## config.mk

```make
export PLATFORM = asap7
export DESIGN_NAME = feedback_loop_decoder
export DESIGN_NICKNAME = d
export VERILOG_FILES = /design/src/rtl/feedback_loop_decoder.sv
export SDC_FILE = /design/constraint.sdc
export NUM_CORES = 1
export LEC_CHECK = 0
export BUFFER_PORTS_ARGS = -buffer_cell BUFx3_ASAP7_75t_R
export CORE_ASPECT_RATIO = 2
export CORE_MARGIN = 1.5
export CORE_UTILIZATION = 25
export CORNER = TC
export DETAILED_ROUTE_END_ITERATION = 8
export GPL_TIMING_DRIVEN = 0
export PLACE_DENSITY_LB_ADDON = 0.12
export SLEW_MARGIN = 20
export SYNTH_ARGS = -nofsm -noshare
export SYNTH_HDL_FRONTEND = slang
export SYNTH_SLANG_ARGS = --single-unit
```

## constraint.sdc

```tcl
# times in ps, capacitances in fF
create_clock -name system1000 -period 760 [get_ports system1000]
set_input_delay 114 -clock system1000 [delete_from_list [all_inputs] [get_ports system1000]]
set_output_delay 114 -clock system1000 [all_outputs]
set_load 1 [all_outputs]
```

## src/rtl/feedback_loop_decoder.sv

```systemverilog
// Rebuilds r[n] = r[n-1] + d[n] from the encoder's difference stream, restarting at each frame sync.
// Latency: one cycle from the input accept to the output FIFO head, with no combinational path in->out.
// Backpressure: in_ready drops only when the output FIFO is full; out_data/out_sync hold while stalled.
module feedback_loop_decoder #(
  parameter int DATA_W     = 8,
  parameter int FIFO_DEPTH = 4,
  parameter int FRAME_LEN  = 16
) (
  input  logic                     system1000,
  input  logic                     system1000_rst,
  input  logic                     in_valid,
  output logic                     in_ready,
  input  logic signed [DATA_W-1:0] in_data,
  input  logic                     in_sync,
  output logic                     out_valid,
  input  logic                     out_ready,
  output logic signed [DATA_W-1:0] out_data,
  output logic                     out_sync,
  output logic                     err_desync,
  input  logic                     err_clr,
  output logic [7:0]               drop_count
);

  localparam int AW = $clog2(FIFO_DEPTH);
  localparam int CW = $clog2(FRAME_LEN + 1);
  localparam logic [CW-1:0] FRAME_LEN_C = CW'(FRAME_LEN);
  localparam logic [AW:0]   DEPTH_C     = (AW+1)'(FIFO_DEPTH);

  typedef enum logic {WAIT_SYNC, RUN} state_t;

  state_t                   r_state, w_state_nxt;
  logic signed [DATA_W-1:0] r_acc, w_acc_nxt;
  logic [CW-1:0]            r_frame_cnt, w_frame_cnt_nxt;
  logic                     w_accept, w_push, w_push_sync, w_drop, w_err_set;

  // Output FIFO storage: each entry is {sync, sample}.
  logic [DATA_W:0]          r_mem [FIFO_DEPTH];
  logic [AW-1:0]            r_wr_ptr, r_rd_ptr;
  logic [AW:0]              r_count;
  logic                     w_full, w_pop;

  assign w_full   = (r_count == DEPTH_C);
  assign w_pop    = out_valid && out_ready;
  assign in_ready = !w_full && !system1000_rst;
  assign w_accept = in_valid && in_ready;

  assign out_valid = (r_count != '0);
  // Gated to zero when empty so stale entries from before a reset never show.
  assign {out_sync, out_data} = out_valid ? r_mem[r_rd_ptr] : '0;

  // Framing FSM and accumulator: decide next state, push/drop, and error set.
  always_comb begin
    w_state_nxt     = r_state;
    w_acc_nxt       = r_acc;
    w_frame_cnt_nxt = r_frame_cnt;
    w_push          = 1'b0;
    w_push_sync     = 1'b0;
    w_drop          = 1'b0;
    w_err_set       = 1'b0;
    if (w_accept) begin
      case (r_state)
        WAIT_SYNC: begin
          if (in_sync) begin
            w_acc_nxt       = in_data;
            w_push          = 1'b1;
            w_push_sync     = 1'b1;
            w_frame_cnt_nxt = CW'(1);
            w_state_nxt     = RUN;
          end else begin
            w_drop = 1'b1;
          end
        end
        RUN: begin
          if (in_sync) begin
            // A sync before the frame is complete is flagged but still honoured.
            w_err_set       = (r_frame_cnt < FRAME_LEN_C);
            w_acc_nxt       = in_data;
            w_push          = 1'b1;
            w_push_sync     = 1'b1;
            w_frame_cnt_nxt = CW'(1);
          end else if (r_frame_cnt < FRAME_LEN_C) begin
            w_acc_nxt       = r_acc + in_data;
            w_push          = 1'b1;
            w_frame_cnt_nxt = r_frame_cnt + CW'(1);
          end else begin
            // Frame over-ran without a sync: lose lock and hunt again.
            w_err_set   = 1'b1;
            w_drop      = 1'b1;
            w_state_nxt = WAIT_SYNC;
          end
        end
        default: w_state_nxt = WAIT_SYNC;
      endcase
    end
  end

  // State, accumulator and frame counter registers.
  always_ff @(posedge system1000) begin
    if (system1000_rst) begin
      r_state     <= WAIT_SYNC;
      r_acc       <= '0;
      r_frame_cnt <= '0;
    end else begin
      r_state     <= w_state_nxt;
      r_acc       <= w_acc_nxt;
      r_frame_cnt <= w_frame_cnt_nxt;
    end
  end

  // FIFO pointers and occupancy; reset empties the queue outright.
  always_ff @(posedge system1000) begin
    if (system1000_rst) begin
      r_wr_ptr <= '0;
      r_rd_ptr <= '0;
      r_count  <= '0;
    end else begin
      if (w_push) r_wr_ptr <= r_wr_ptr + AW'(1);
      if (w_pop)  r_rd_ptr <= r_rd_ptr + AW'(1);
      r_count <= r_count + (AW+1)'(w_push) - (AW+1)'(w_pop);
    end
  end

  // FIFO storage write; push is impossible during reset since in_ready is low.
  always_ff @(posedge system1000) begin
    if (w_push) r_mem[r_wr_ptr] <= {w_push_sync, w_acc_nxt};
  end

  // Sticky desync flag (set beats clear) and saturating drop counter.
  always_ff @(posedge system1000) begin
    if (system1000_rst) begin
      err_desync <= 1'b0;
      drop_count <= '0;
    end else begin
      if (w_err_set)    err_desync <= 1'b1;
      else if (err_clr) err_desync <= 1'b0;
      if (w_drop && drop_count != 8'hFF) drop_count <= drop_count + 8'd1;
    end
  end

endmodule

```

==> impl_metrics.csv, run 1 <==
group,metric,value,unit
route,firstDrtPassIters,3,
final_layout,diodes,0,
worst_setup_path,cpMostUsedCell,"BUFx2",
route,wirelength,1200,µm
clock_network,clockBufferDepth,2,
sta,min_period,418,ps
clock_network,ctsResizeCount,0,
worst_setup_path,r2r_slack,412,ps
synth,synth.most_common_cell,"DFFHQNx1",
worst_setup_path,path_buf_inv,3,
synth,yosysWarnings,1,
sta,finClkSkew,3.95,ps
die,boundaryPins,34,
pwr,powerDensity,4690,nW/µm²
hold_path,whs_endpoint,"r_mem[1][2]",
clock_network,clock-sinks,68,
worst_setup_path,reg2reg_from,"r_acc[0]",
clock_network,cts_hold_buf,0,
run,cap_violations,0,
clock_network,cts_root_buf,"BUFx4",
worst_setup_path,path_cells,"BUFx2 -> BUFx2 -> NAND2x1 -> OA211x2 -> OA21x2 -> BUFx3",
final_layout,syn_to_final_growth,16.8,%
die,die_h,23.6,µm
synth,synth-seq-cells,68,
hold_path,min-delay-start,"r_mem[1][2]",
synth,synth_cell_types,40,
route,drc,0,
clock_network,cts.htree.levels,3,
worst_setup_path,cp_top_family,"buffers and inverters",
synth,synth.net_count,437,
worst_setup_path,end_kind,"primary output",
pwr,p_leak,55.4,nW
worst_setup_path,rr_worst_depth,10,
clock_network,cts_setup_buffers,0,
pwr,vdd_drop_max,1210,µV
sta,setup_viol,0,
die,initial_core_util,25.3,%
placed_design,gp_congestion,0.510,
die,core.rowCount,76,
die,die_area,315,µm²
sta,rsz0062_at_grt,"no",
clock_network,clk_pin_slew,24,ps
worst_setup_path,r2r-end,"r_mem[0][6]",
sta,maxSlewViolCount,0,
worst_setup_path,cpPeakStageDelay,52,ps
grt,grt_use_total,4.71,%
die,die_x,13.3,µm
placed_design,dp_cells,605,
final_layout,drive_above_1_share,40.7,%
placed_design,place_ws,346,ps
synth,synth_area_leader_cell,"DFFHQNx1",
grt,grt_pass1_wl,1820,µm
synth,synth_commonest_cells,"DFFHQNx1 (68), NAND2x1 (57), INVx1 (52)",
clock_network,cts_buffers,9,
route,m4_length,45,µm
sta,post-route-worst-setup-slack,342,ps
sta,setup_tns,0,ps
final_layout,nets,479,
grt,grt_pass1_vias,3376,
route,viasPerCell,5.79,
worst_setup_path,crit_type,"register to primary output",
synth,ys_async_sr_fraction,0,%
worst_setup_path,crit_arrival,304,ps
run_status,status,"complete, no violations",
route,dr_wl_m3,571,µm
route,drt_iter0_drc,110,
route,m2_length,538,µm
sta,max_freq,2.39,GHz
hold_path,holdPathStages,1,
hold_path,hold_class,"register to register",
final_layout,final-instance-count-excl-fill,621,
synth,yosysSeqAreaShare,37.2,%
grt,grt_start_max_net_pins,13,
worst_setup_path,cp-start-kind,"register",
synth,ys_top_cells_by_area,"DFFHQNx1 (37%), NAND2x1 (9.4%), OA21x2 (6.1%)",
clock_network,clk_latency,65,ps
clock_network,cts_tree,"done",
worst_setup_path,worstPathMaxFanout,10,
worst_setup_path,required,646,ps
placed_design,hpwl,865,µm
sta,hold_violations,0,
synth,synthCells,422,
placed_design,io_buffers,31,
route,drt.antenna.violating_nets,0,
synth,synth_top_area_share,37.2,%
grt,grt.overflow.total,0,
die,core,211,µm²
route,avgRoutedWirePerCell,1.92,µm
synth,ys.flop_type,"DFFHQNx1",
sta,finalCritPeriodShare,55.0,%
route,vias,3594,
sta,worst_pin_slew,71.5,ps
synth,syn_area,53.3,µm²
worst_setup_path,crit_slowest_cell,"DFFHQNx1",
sta,slew_headroom,77.7,%
synth,avgSynthCellArea,0.126,µm²
-- worst register-to-register path: stages (launching register included) --
cell and delay [ps]:
DFFHQNx1 60, INVx1 13, AND2x2 24, FAx1 31
INVx1 17, MAJx2 33, AO221x1 30, OA211x2 39
OAI21x1 10, AND4x1 47, OA21x2 32
-- final cells by class --
type / instances / area, µm²
fill: 1017 / 148
multi-input combinational: 278 / 29.2
sequential: 68 / 19.8
tap: 152 / 4.43
timing repair buffer: 31 / 2.71
inverter: 54 / 2.41
buffer: 22 / 1.84
clock buffer: 12 / 1.44
clock inverter: 4 / 0.350
-- cells in the final DEF (no fill, tap or decap), types with 2 or more instances in the layout --
cell / count
DFFHQNx1: 68
NAND2x1: 57
INVx1: 52
BUFx3: 34
OA21x2: 32
AND2x2: 30
OA211x2: 23
AND3x1: 17
BUFx2: 16
OR3x1: 16
NOR2x1: 14
AO21x1: 13
AOI21x1: 13
XNOR2x2: 9
BUFx4: 9
XOR2x2: 8
OR2x2: 6
AO22x1: 6
OAI21x1: 5
OR4x1: 4
OA222x2: 4
INVx3: 3
MAJx2: 3
BUFx6f: 2
AO221x1: 2
AND4x1: 2
AND5x1: 2
BUFx4f: 2
INVx5: 2
BUFx10: 2
-- registers in the layout, indices dropped and copies added (netlist names), named ones only --
| register | cells |
|---|---|
| r_mem | 36 |
| drop_count | 8 |
| r_acc | 8 |
| r_frame_cnt | 5 |
| r_count | 3 |
| r_rd_ptr | 2 |
| r_wr_ptr | 2 |
| err_desync | 1 |
| r_state | 1 |
-- cells by family (layout without fill, tap and decap cells) --
| logic type | after synthesis | after routing | share of synthesized area (%) |
|---|---|---|---|
| DFF | 68 | 68 | 37.2 |
| AOI/OAI and AO/OA | 104 | 104 | 22.7 |
| and+or+nand+nor | 152 | 152 | 25.6 |
| xor gates and xnor gates | 18 | 18 | 5.45 |
| buffers and inverters | 76 | 123 | 7.97 |
| adders and majority gates | 4 | 4 | 1.12 |
-- worst max path at each step --
stage | slack (ps) | endpoint | cells past startpoint | start
floorplan | 396 | r_mem[3][6] | 9 | in_data[0]
CTS | 338 | out_data[3] | 6 | register
finish | 342 | out_data[3] | 6 | register
detailed placement | 346 | r_mem[3][6] | 10 | in_data[0]
global placement | 346 | r_mem[3][6] | 10 | in_data[0]
global route | 325 | out_data[3] | 6 | register
-- per-layer routing --
| layer | share of wire [%] | GRT usage, % | vias up |
|---|---|---|---|
| M5 | 3.2 | 1.90 | 0 |
| M1 | - | - | 1492 |
| M2 | 45 | 10.8 | 1986 |
| M7 | 0 | 0 | - |
| M3 | 48 | 9.15 | 88 |
| M6 | 0 | 0 | 0 |
| M4 | 3.8 | 1.17 | 28 |
-- power by group --
group	internal (mW)	switching [mW]	leakage (nW)
logic	0.0417	0.0298	38.0
registers	0.129	0.0113	15.2
clock network	0.0373	0.0423	2.23
total	0.208	0.0834	55.4
-- per-stage QoR --
step	cell area, µm²	hold WS [ps]	power [mW]	utilization, %
2_1_floorplan	53.3	53.5	0.203	-
3_3_place_gp	60.4	55.1	0.218	28.7
3_5_place_dp	60.4	55.4	0.217	28.7
4_1_cts	62.2	55.7	0.295	29.5
5_1_grt	62.2	57.9	0.303	29.5
6_report	62.2	54.9	0.292	29.5
(Power assumes the default switching activity.)
==> inputs of run 2 (changes only) <==
==> constraint.sdc (replaced) <==
# times in ps, capacitances in fF
create_clock -name system1000 -period 360 [get_ports system1000]
set_input_delay 54 -clock system1000 [delete_from_list [all_inputs] [get_ports system1000]]
set_output_delay 54 -clock system1000 [all_outputs]
set_load 1 [all_outputs]
==> run 2 against run 1 <==
  * Clock-buffer cell count did not move
  * Power grew 110%
  * Final area grew 0.12%
  * Clock skew barely moved
  * Sequential power up 110%
  * Clock power rose by 110%
  * Worst hold slack lost 51 ps
  * Via count up 0.11%
  * First-iteration DRC count up 0.91%
  * Global-route usage unchanged
  * Final cell count stayed put
==> impl_metrics.csv, run 2 (synthesized netlist as in run 1, its figures left out) <==
group,metric,value,unit
pwr,seq_power_share,48.2,%
worst_setup_path,cp-start-kind,"register",
placed_design,hpwl,865,µm
route,avgRoutedWirePerCell,1.92,µm
grt,grt_pass1_vias,3376,
route,drc,0,
route,m4_length,47,µm
sta,rsz0062_at_grt,"yes",
worst_setup_path,required,306,ps
clock_network,cts_tree,"done",
clock_network,cts.htree.levels,3,
pwr,swShare,28.6,%
final_layout,regMostFlops,"r_mem",
hold_path,min-delay-start,"system1000_rst",
pwr,p_switching,0.176,mW
clock_network,clockBufferDepth,2,
pwr,intPower,0.440,mW
sta,min_period,347,ps
pwr,power_frac_clock,27.2,%
pwr,vdd_drop_max,2560,µV
sta,max_freq,2.88,GHz
sta,slew_headroom,76.0,%
route,vias,3598,
grt,grt_start_max_net_pins,13,
die,die_x,13.3,µm
hold_path,hold_class,"input port to register",
worst_setup_path,end_kind,"primary output",
final_layout,largest_register_ff_count,36,
grt,grt.overflow.total,0,
clock_network,cts_hold_buf,0,
worst_setup_path,reg2reg_from,"r_acc[0]",
route,drt_iter0_drc,111,
placed_design,gp_congestion,0.510,
placed_design,io_buffers,31,
sta,post-route-worst-setup-slack,13.2,ps
sta,setup_viol,0,
worst_setup_path,worstPathMaxFanout,10,
route,viasPerCell,5.79,
sta,maxSlewViolCount,0,
clock_network,clk_latency,65,ps
die,die_area,315,µm²
final_layout,final_common_cell,"DFFHQNx1",
sta,timing.hold.ws,3.86,ps
final_layout,top_regs,"r_mem (36), drop_count (8), r_acc (8)",
worst_setup_path,crit_arrival,293,ps
pwr,p_leak,55.6,nW
sta,hold_violations,0,
die,core.rowCount,76,
final_layout,syn_to_final_growth,16.9,%
sta,worst_pin_slew,76.8,ps
placed_design,place_ws,6.15,ps
final_layout,drive_above_1_share,41.2,%
die,boundaryPins,34,
route,firstDrtPassIters,3,
final_layout,final_cell_mix,"DFFHQNx1 (68), NAND2x1 (57), INVx1 (51), BUFx3 (34), OA21x2 (32)",
sta,finalCritPeriodShare,96.3,%
clock_network,clk_pin_slew,24,ps
run,cap_violations,0,
worst_setup_path,crit_type,"register to primary output",
grt,grt_pass1_wl,1820,µm
die,core,211,µm²
clock_network,cts_buffers,9,
grt,grt_use_total,4.71,%
clock_network,cts_root_buf,"BUFx4",
run_status,status,"complete, no violations",
route,drt.antenna.violating_nets,0,
sta,finClkSkew,3.96,ps
clock_network,clock-sinks,68,
route,wirelength,1190,µm
pwr,powerDensity,9900,nW/µm²
pwr,total_power,0.616,mW
final_layout,diodes,0,
route,dr_wl_m3,571,µm
die,die_h,23.6,µm
route,m2_length,534,µm
die,initial_core_util,25.3,%
pwr,combPwrFrac,24.6,%
final_layout,nets,479,
-- run 2: final cells by class --
type | instances | area [µm²]
fillers | 1015 | 148
multi-input cells | 278 | 29.2
flip-flops and latches | 68 | 19.8
well taps | 152 | 4.43
repair buffers | 31 | 2.71
inverters | 54 | 2.42
plain buffers | 22 | 1.88
clock buffers | 12 | 1.44
clock inverters | 4 | 0.350
-- run 2: layer usage --
metal	GRT usage [%]	share of wire [%]
M2	10.8	45
M3	9.15	48
M4	1.17	3.9
M5	1.90	3.2
M6	0	0
M7	0	0
-- run 2: timing repair --
item	CTS	global route
setup endpoints to repair	3	12
resized for setup	1	3
setup buffers	0	0
-- run 2: path summary, 6_finish.rpt --
| path | to | slack [ps] | depth (start not counted) |
|---|---|---|---|
| worst max register to register | r_mem[0][6] | 20 | 10 |
| worst min register to register | r_mem[1][2] | 55 | 1 |
| worst min-delay path | drop_count[7] | 4 | 2 |
| worst max-delay path | out_data[6] | 13 | 6 |
-- run 2: metrics by stage --
step / instances / setup TNS (ps) / utilization, % / area (µm²)
global route: 621 / -0.779 / 29.6 / 62.3
detailed placement: 605 / 0 / 28.7 / 60.4
finish: 621 / 0 / 29.6 / 62.3
global placement: 605 / 0 / 28.7 / 60.4
floorplan: 422 / 0 / - / 53.3
CTS: 621 / 0 / 29.5 / 62.2
-- run 2: power groups by stage --
| stage | logic (mW) | clock network (mW) | registers [mW] |
|---|---|---|---|
| global placement | 0.153 | 0 | 0.307 |
| global route | 0.161 | 0.181 | 0.300 |
| finish | 0.151 | 0.168 | 0.297 |
| detailed placement | 0.152 | 0 | 0.307 |
| CTS | 0.153 | 0.172 | 0.297 |
| floorplan | 0.124 | 0 | 0.304 |
-- run 2: critical path, stage by stage (launching register included) --
cell	delay (ps)
DFFHQNx1	52
BUFx2	37
BUFx2	45
NAND2x1	12
OA211x2	35
OA21x2	26
BUFx3	19
==> inputs of run 3 (changes only) <==
--- a/config.mk
+++ b/config.mk
@@ -6,9 +6,9 @@
 export NUM_CORES = 1
 export LEC_CHECK = 0
 export BUFFER_PORTS_ARGS = -buffer_cell BUFx3_ASAP7_75t_R
-export CORE_ASPECT_RATIO = 2
+export CORE_ASPECT_RATIO = 0.7
 export CORE_MARGIN = 1.5
-export CORE_UTILIZATION = 25
+export CORE_UTILIZATION = 45
 export CORNER = TC
 export DETAILED_ROUTE_END_ITERATION = 8
 export GPL_TIMING_DRIVEN = 0
==> run 3 against run 2 <==
  * Non-clock buffer count unchanged
  * Clock power up 4%
  * Global-route usage up 1.7 points
  * Via count up 3.4%
  * Final area down 3.9%
  * Die area down 38%
  * Sequential cell count unchanged
  * Power up 0.88%
  * Worst hold slack better by 0.45 ps
  * Maximum frequency up 0.62%
==> impl_metrics.csv, run 3 (synthesized netlist as in run 1, its figures left out) <==
group,metric,value,unit
final_layout,drive_above_1_share,40.9,%
clock_network,clk_pin_slew,22,ps
sta,slew_headroom,77.7,%
worst_setup_path,path_cells,"INVx1 -> OA211x2 -> OA21x2 -> BUFx3",
sta,hold_violations,0,
grt,grt_pass1_wl,1630,µm
route,firstDrtPassIters,2,
hold_path,hold_class,"input port to register",
final_layout,top_regs,"r_mem (36), drop_count (8), r_acc (8)",
final_layout,final_common_cell,"DFFHQNx1",
worst_setup_path,end_kind,"primary output",
clock_network,clockBufferDepth,2,
placed_design,dp_cells,519,
die,boundaryPins,34,
worst_setup_path,worstPathMaxFanout,10,
sta,worst_pin_slew,71.3,ps
placed_design,placed_area,57.9,µm²
sta,setup_tns,0,ps
worst_setup_path,cp_top_family,"flip-flops",
final_layout,final-instance-count-excl-fill,535,
sta,rsz0062_at_grt,"no",
grt,grt_pass1_vias,3418,
pwr,powerDensity,10400,nW/µm²
worst_setup_path,required,306,ps
final_layout,regMostFlops,"r_mem",
worst_setup_path,crit_arrival,291,ps
route,m2_length,487,µm
final_layout,nFillCells,605,
route,viasPerCell,6.96,
clock_network,cts_tree,"done",
placed_design,gp_congestion,0.563,
final_layout,final_area,59.9,µm²
clock_network,cts_setup_buffers,0,
route,dr_wl_m3,427,µm
route,vias,3722,
clock_network,clk_latency,62,ps
pwr,total_power,0.622,mW
placed_design,place_ws,6.04,ps
clock_network,cts_root_buf,"BUFx4",
route,drt.antenna.violating_nets,0,
worst_setup_path,crit_slowest_cell,"DFFHQNx1",
final_layout,final_cell_mix,"DFFHQNx1 (68), NAND2x1 (57), INVx1 (52), BUFx3 (35), OA21x2 (32)",
run,cap_violations,0,
sta,finalCritPeriodShare,95.7,%
pwr,vdd_drop_max,2350,µV
route,avgRoutedWirePerCell,1.90,µm
grt,grt_start_max_net_pins,12,
sta,post-route-worst-setup-slack,15.4,ps
placed_design,hpwl,781,µm
die,initial_core_util,46.1,%
clock_network,cts_buffers,9,
final_layout,diodes,0,
clock_network,clock-sinks,68,
grt,grt.overflow.total,0,
final_layout,syn_to_final_growth,12.4,%
worst_setup_path,path_buf_inv,2,
final_layout,postLayoutCoreUtil,51.8,%
route,m4_length,70,µm
die,core.rowCount,33,
placed_design,io_buffers,31,
worst_setup_path,crit_type,"register to primary output",
die,die_x,16.0,µm
route,wirelength,1020,µm
sta,min_period,345,ps
route,drt_iter0_drc,77,
die,core,115,µm²
route,drc,0,
die,die_h,12.1,µm
sta,finClkSkew,3.42,ps
final_layout,nets,479,
pwr,p_leak,55.7,nW
sta,maxSlewViolCount,0,
sta,setup_viol,0,
final_layout,largest_register_ff_count,36,
sta,timing.hold.ws,4.31,ps
clock_network,cts.htree.levels,3,
die,die_area,194,µm²
worst_setup_path,cpPeakStageDelay,81,ps
run_status,status,"complete, no violations",
worst_setup_path,cp-start-kind,"register",
grt,grt_use_total,6.46,%
sta,max_freq,2.90,GHz
## run 3: changes by cell type in the layout (fill, tap and decap cells not counted), sizes merged
| cell | change |
|---|---|
| INV | -3 |
| BUF | +3 |
## run 3: layer usage
metal  global-route usage (%)  share of wire, %  up-vias
M1                          -                 -     1492
M2                       16.1                48     2040
M3                       11.5                42      158
M4                       2.13               6.9       32
M5                       1.78               3.0        0
M6                          0                 0        0
M7                          0                 0        -
## run 3: path summary, 6_finish.rpt
kind	startpoint	to	slack, ps	depth (start not counted)
hold reg to reg	r_mem[1][2]	r_mem[1][2]	54	1
setup / recovery	register	out_data[4]	15	4
setup reg to reg	r_acc[0]	r_mem[1][6]	19	10
hold / removal	system1000_rst	drop_count[7]	4	2
## run 3: area by class of cell
class	count	area, µm²	area share, %
plain buffers	22	1.85	3.09
clock buffers	15	1.84	3.07
clock inverters	1	0.102	0.170
inverters	54	2.41	4.02
multi-input cells	278	29.2	48.8
flip-flops and latches	68	19.8	33.1
well taps	66	1.92	3.21
repair buffers	31	2.71	4.53
## run 3: report_power, final
part	switching, mW	internal [mW]
registers	0.0237	0.273
logic	0.0620	0.0882
clock network	0.0804	0.0940
total	0.166	0.455
## run 3: what timing repair did
action | in CTS | in global routing
gates resized for setup | 0 | 2
endpoints found under the setup margin | 0 | 13
hold endpoints to repair | 0 | 0
hold buffers | 0 | 0
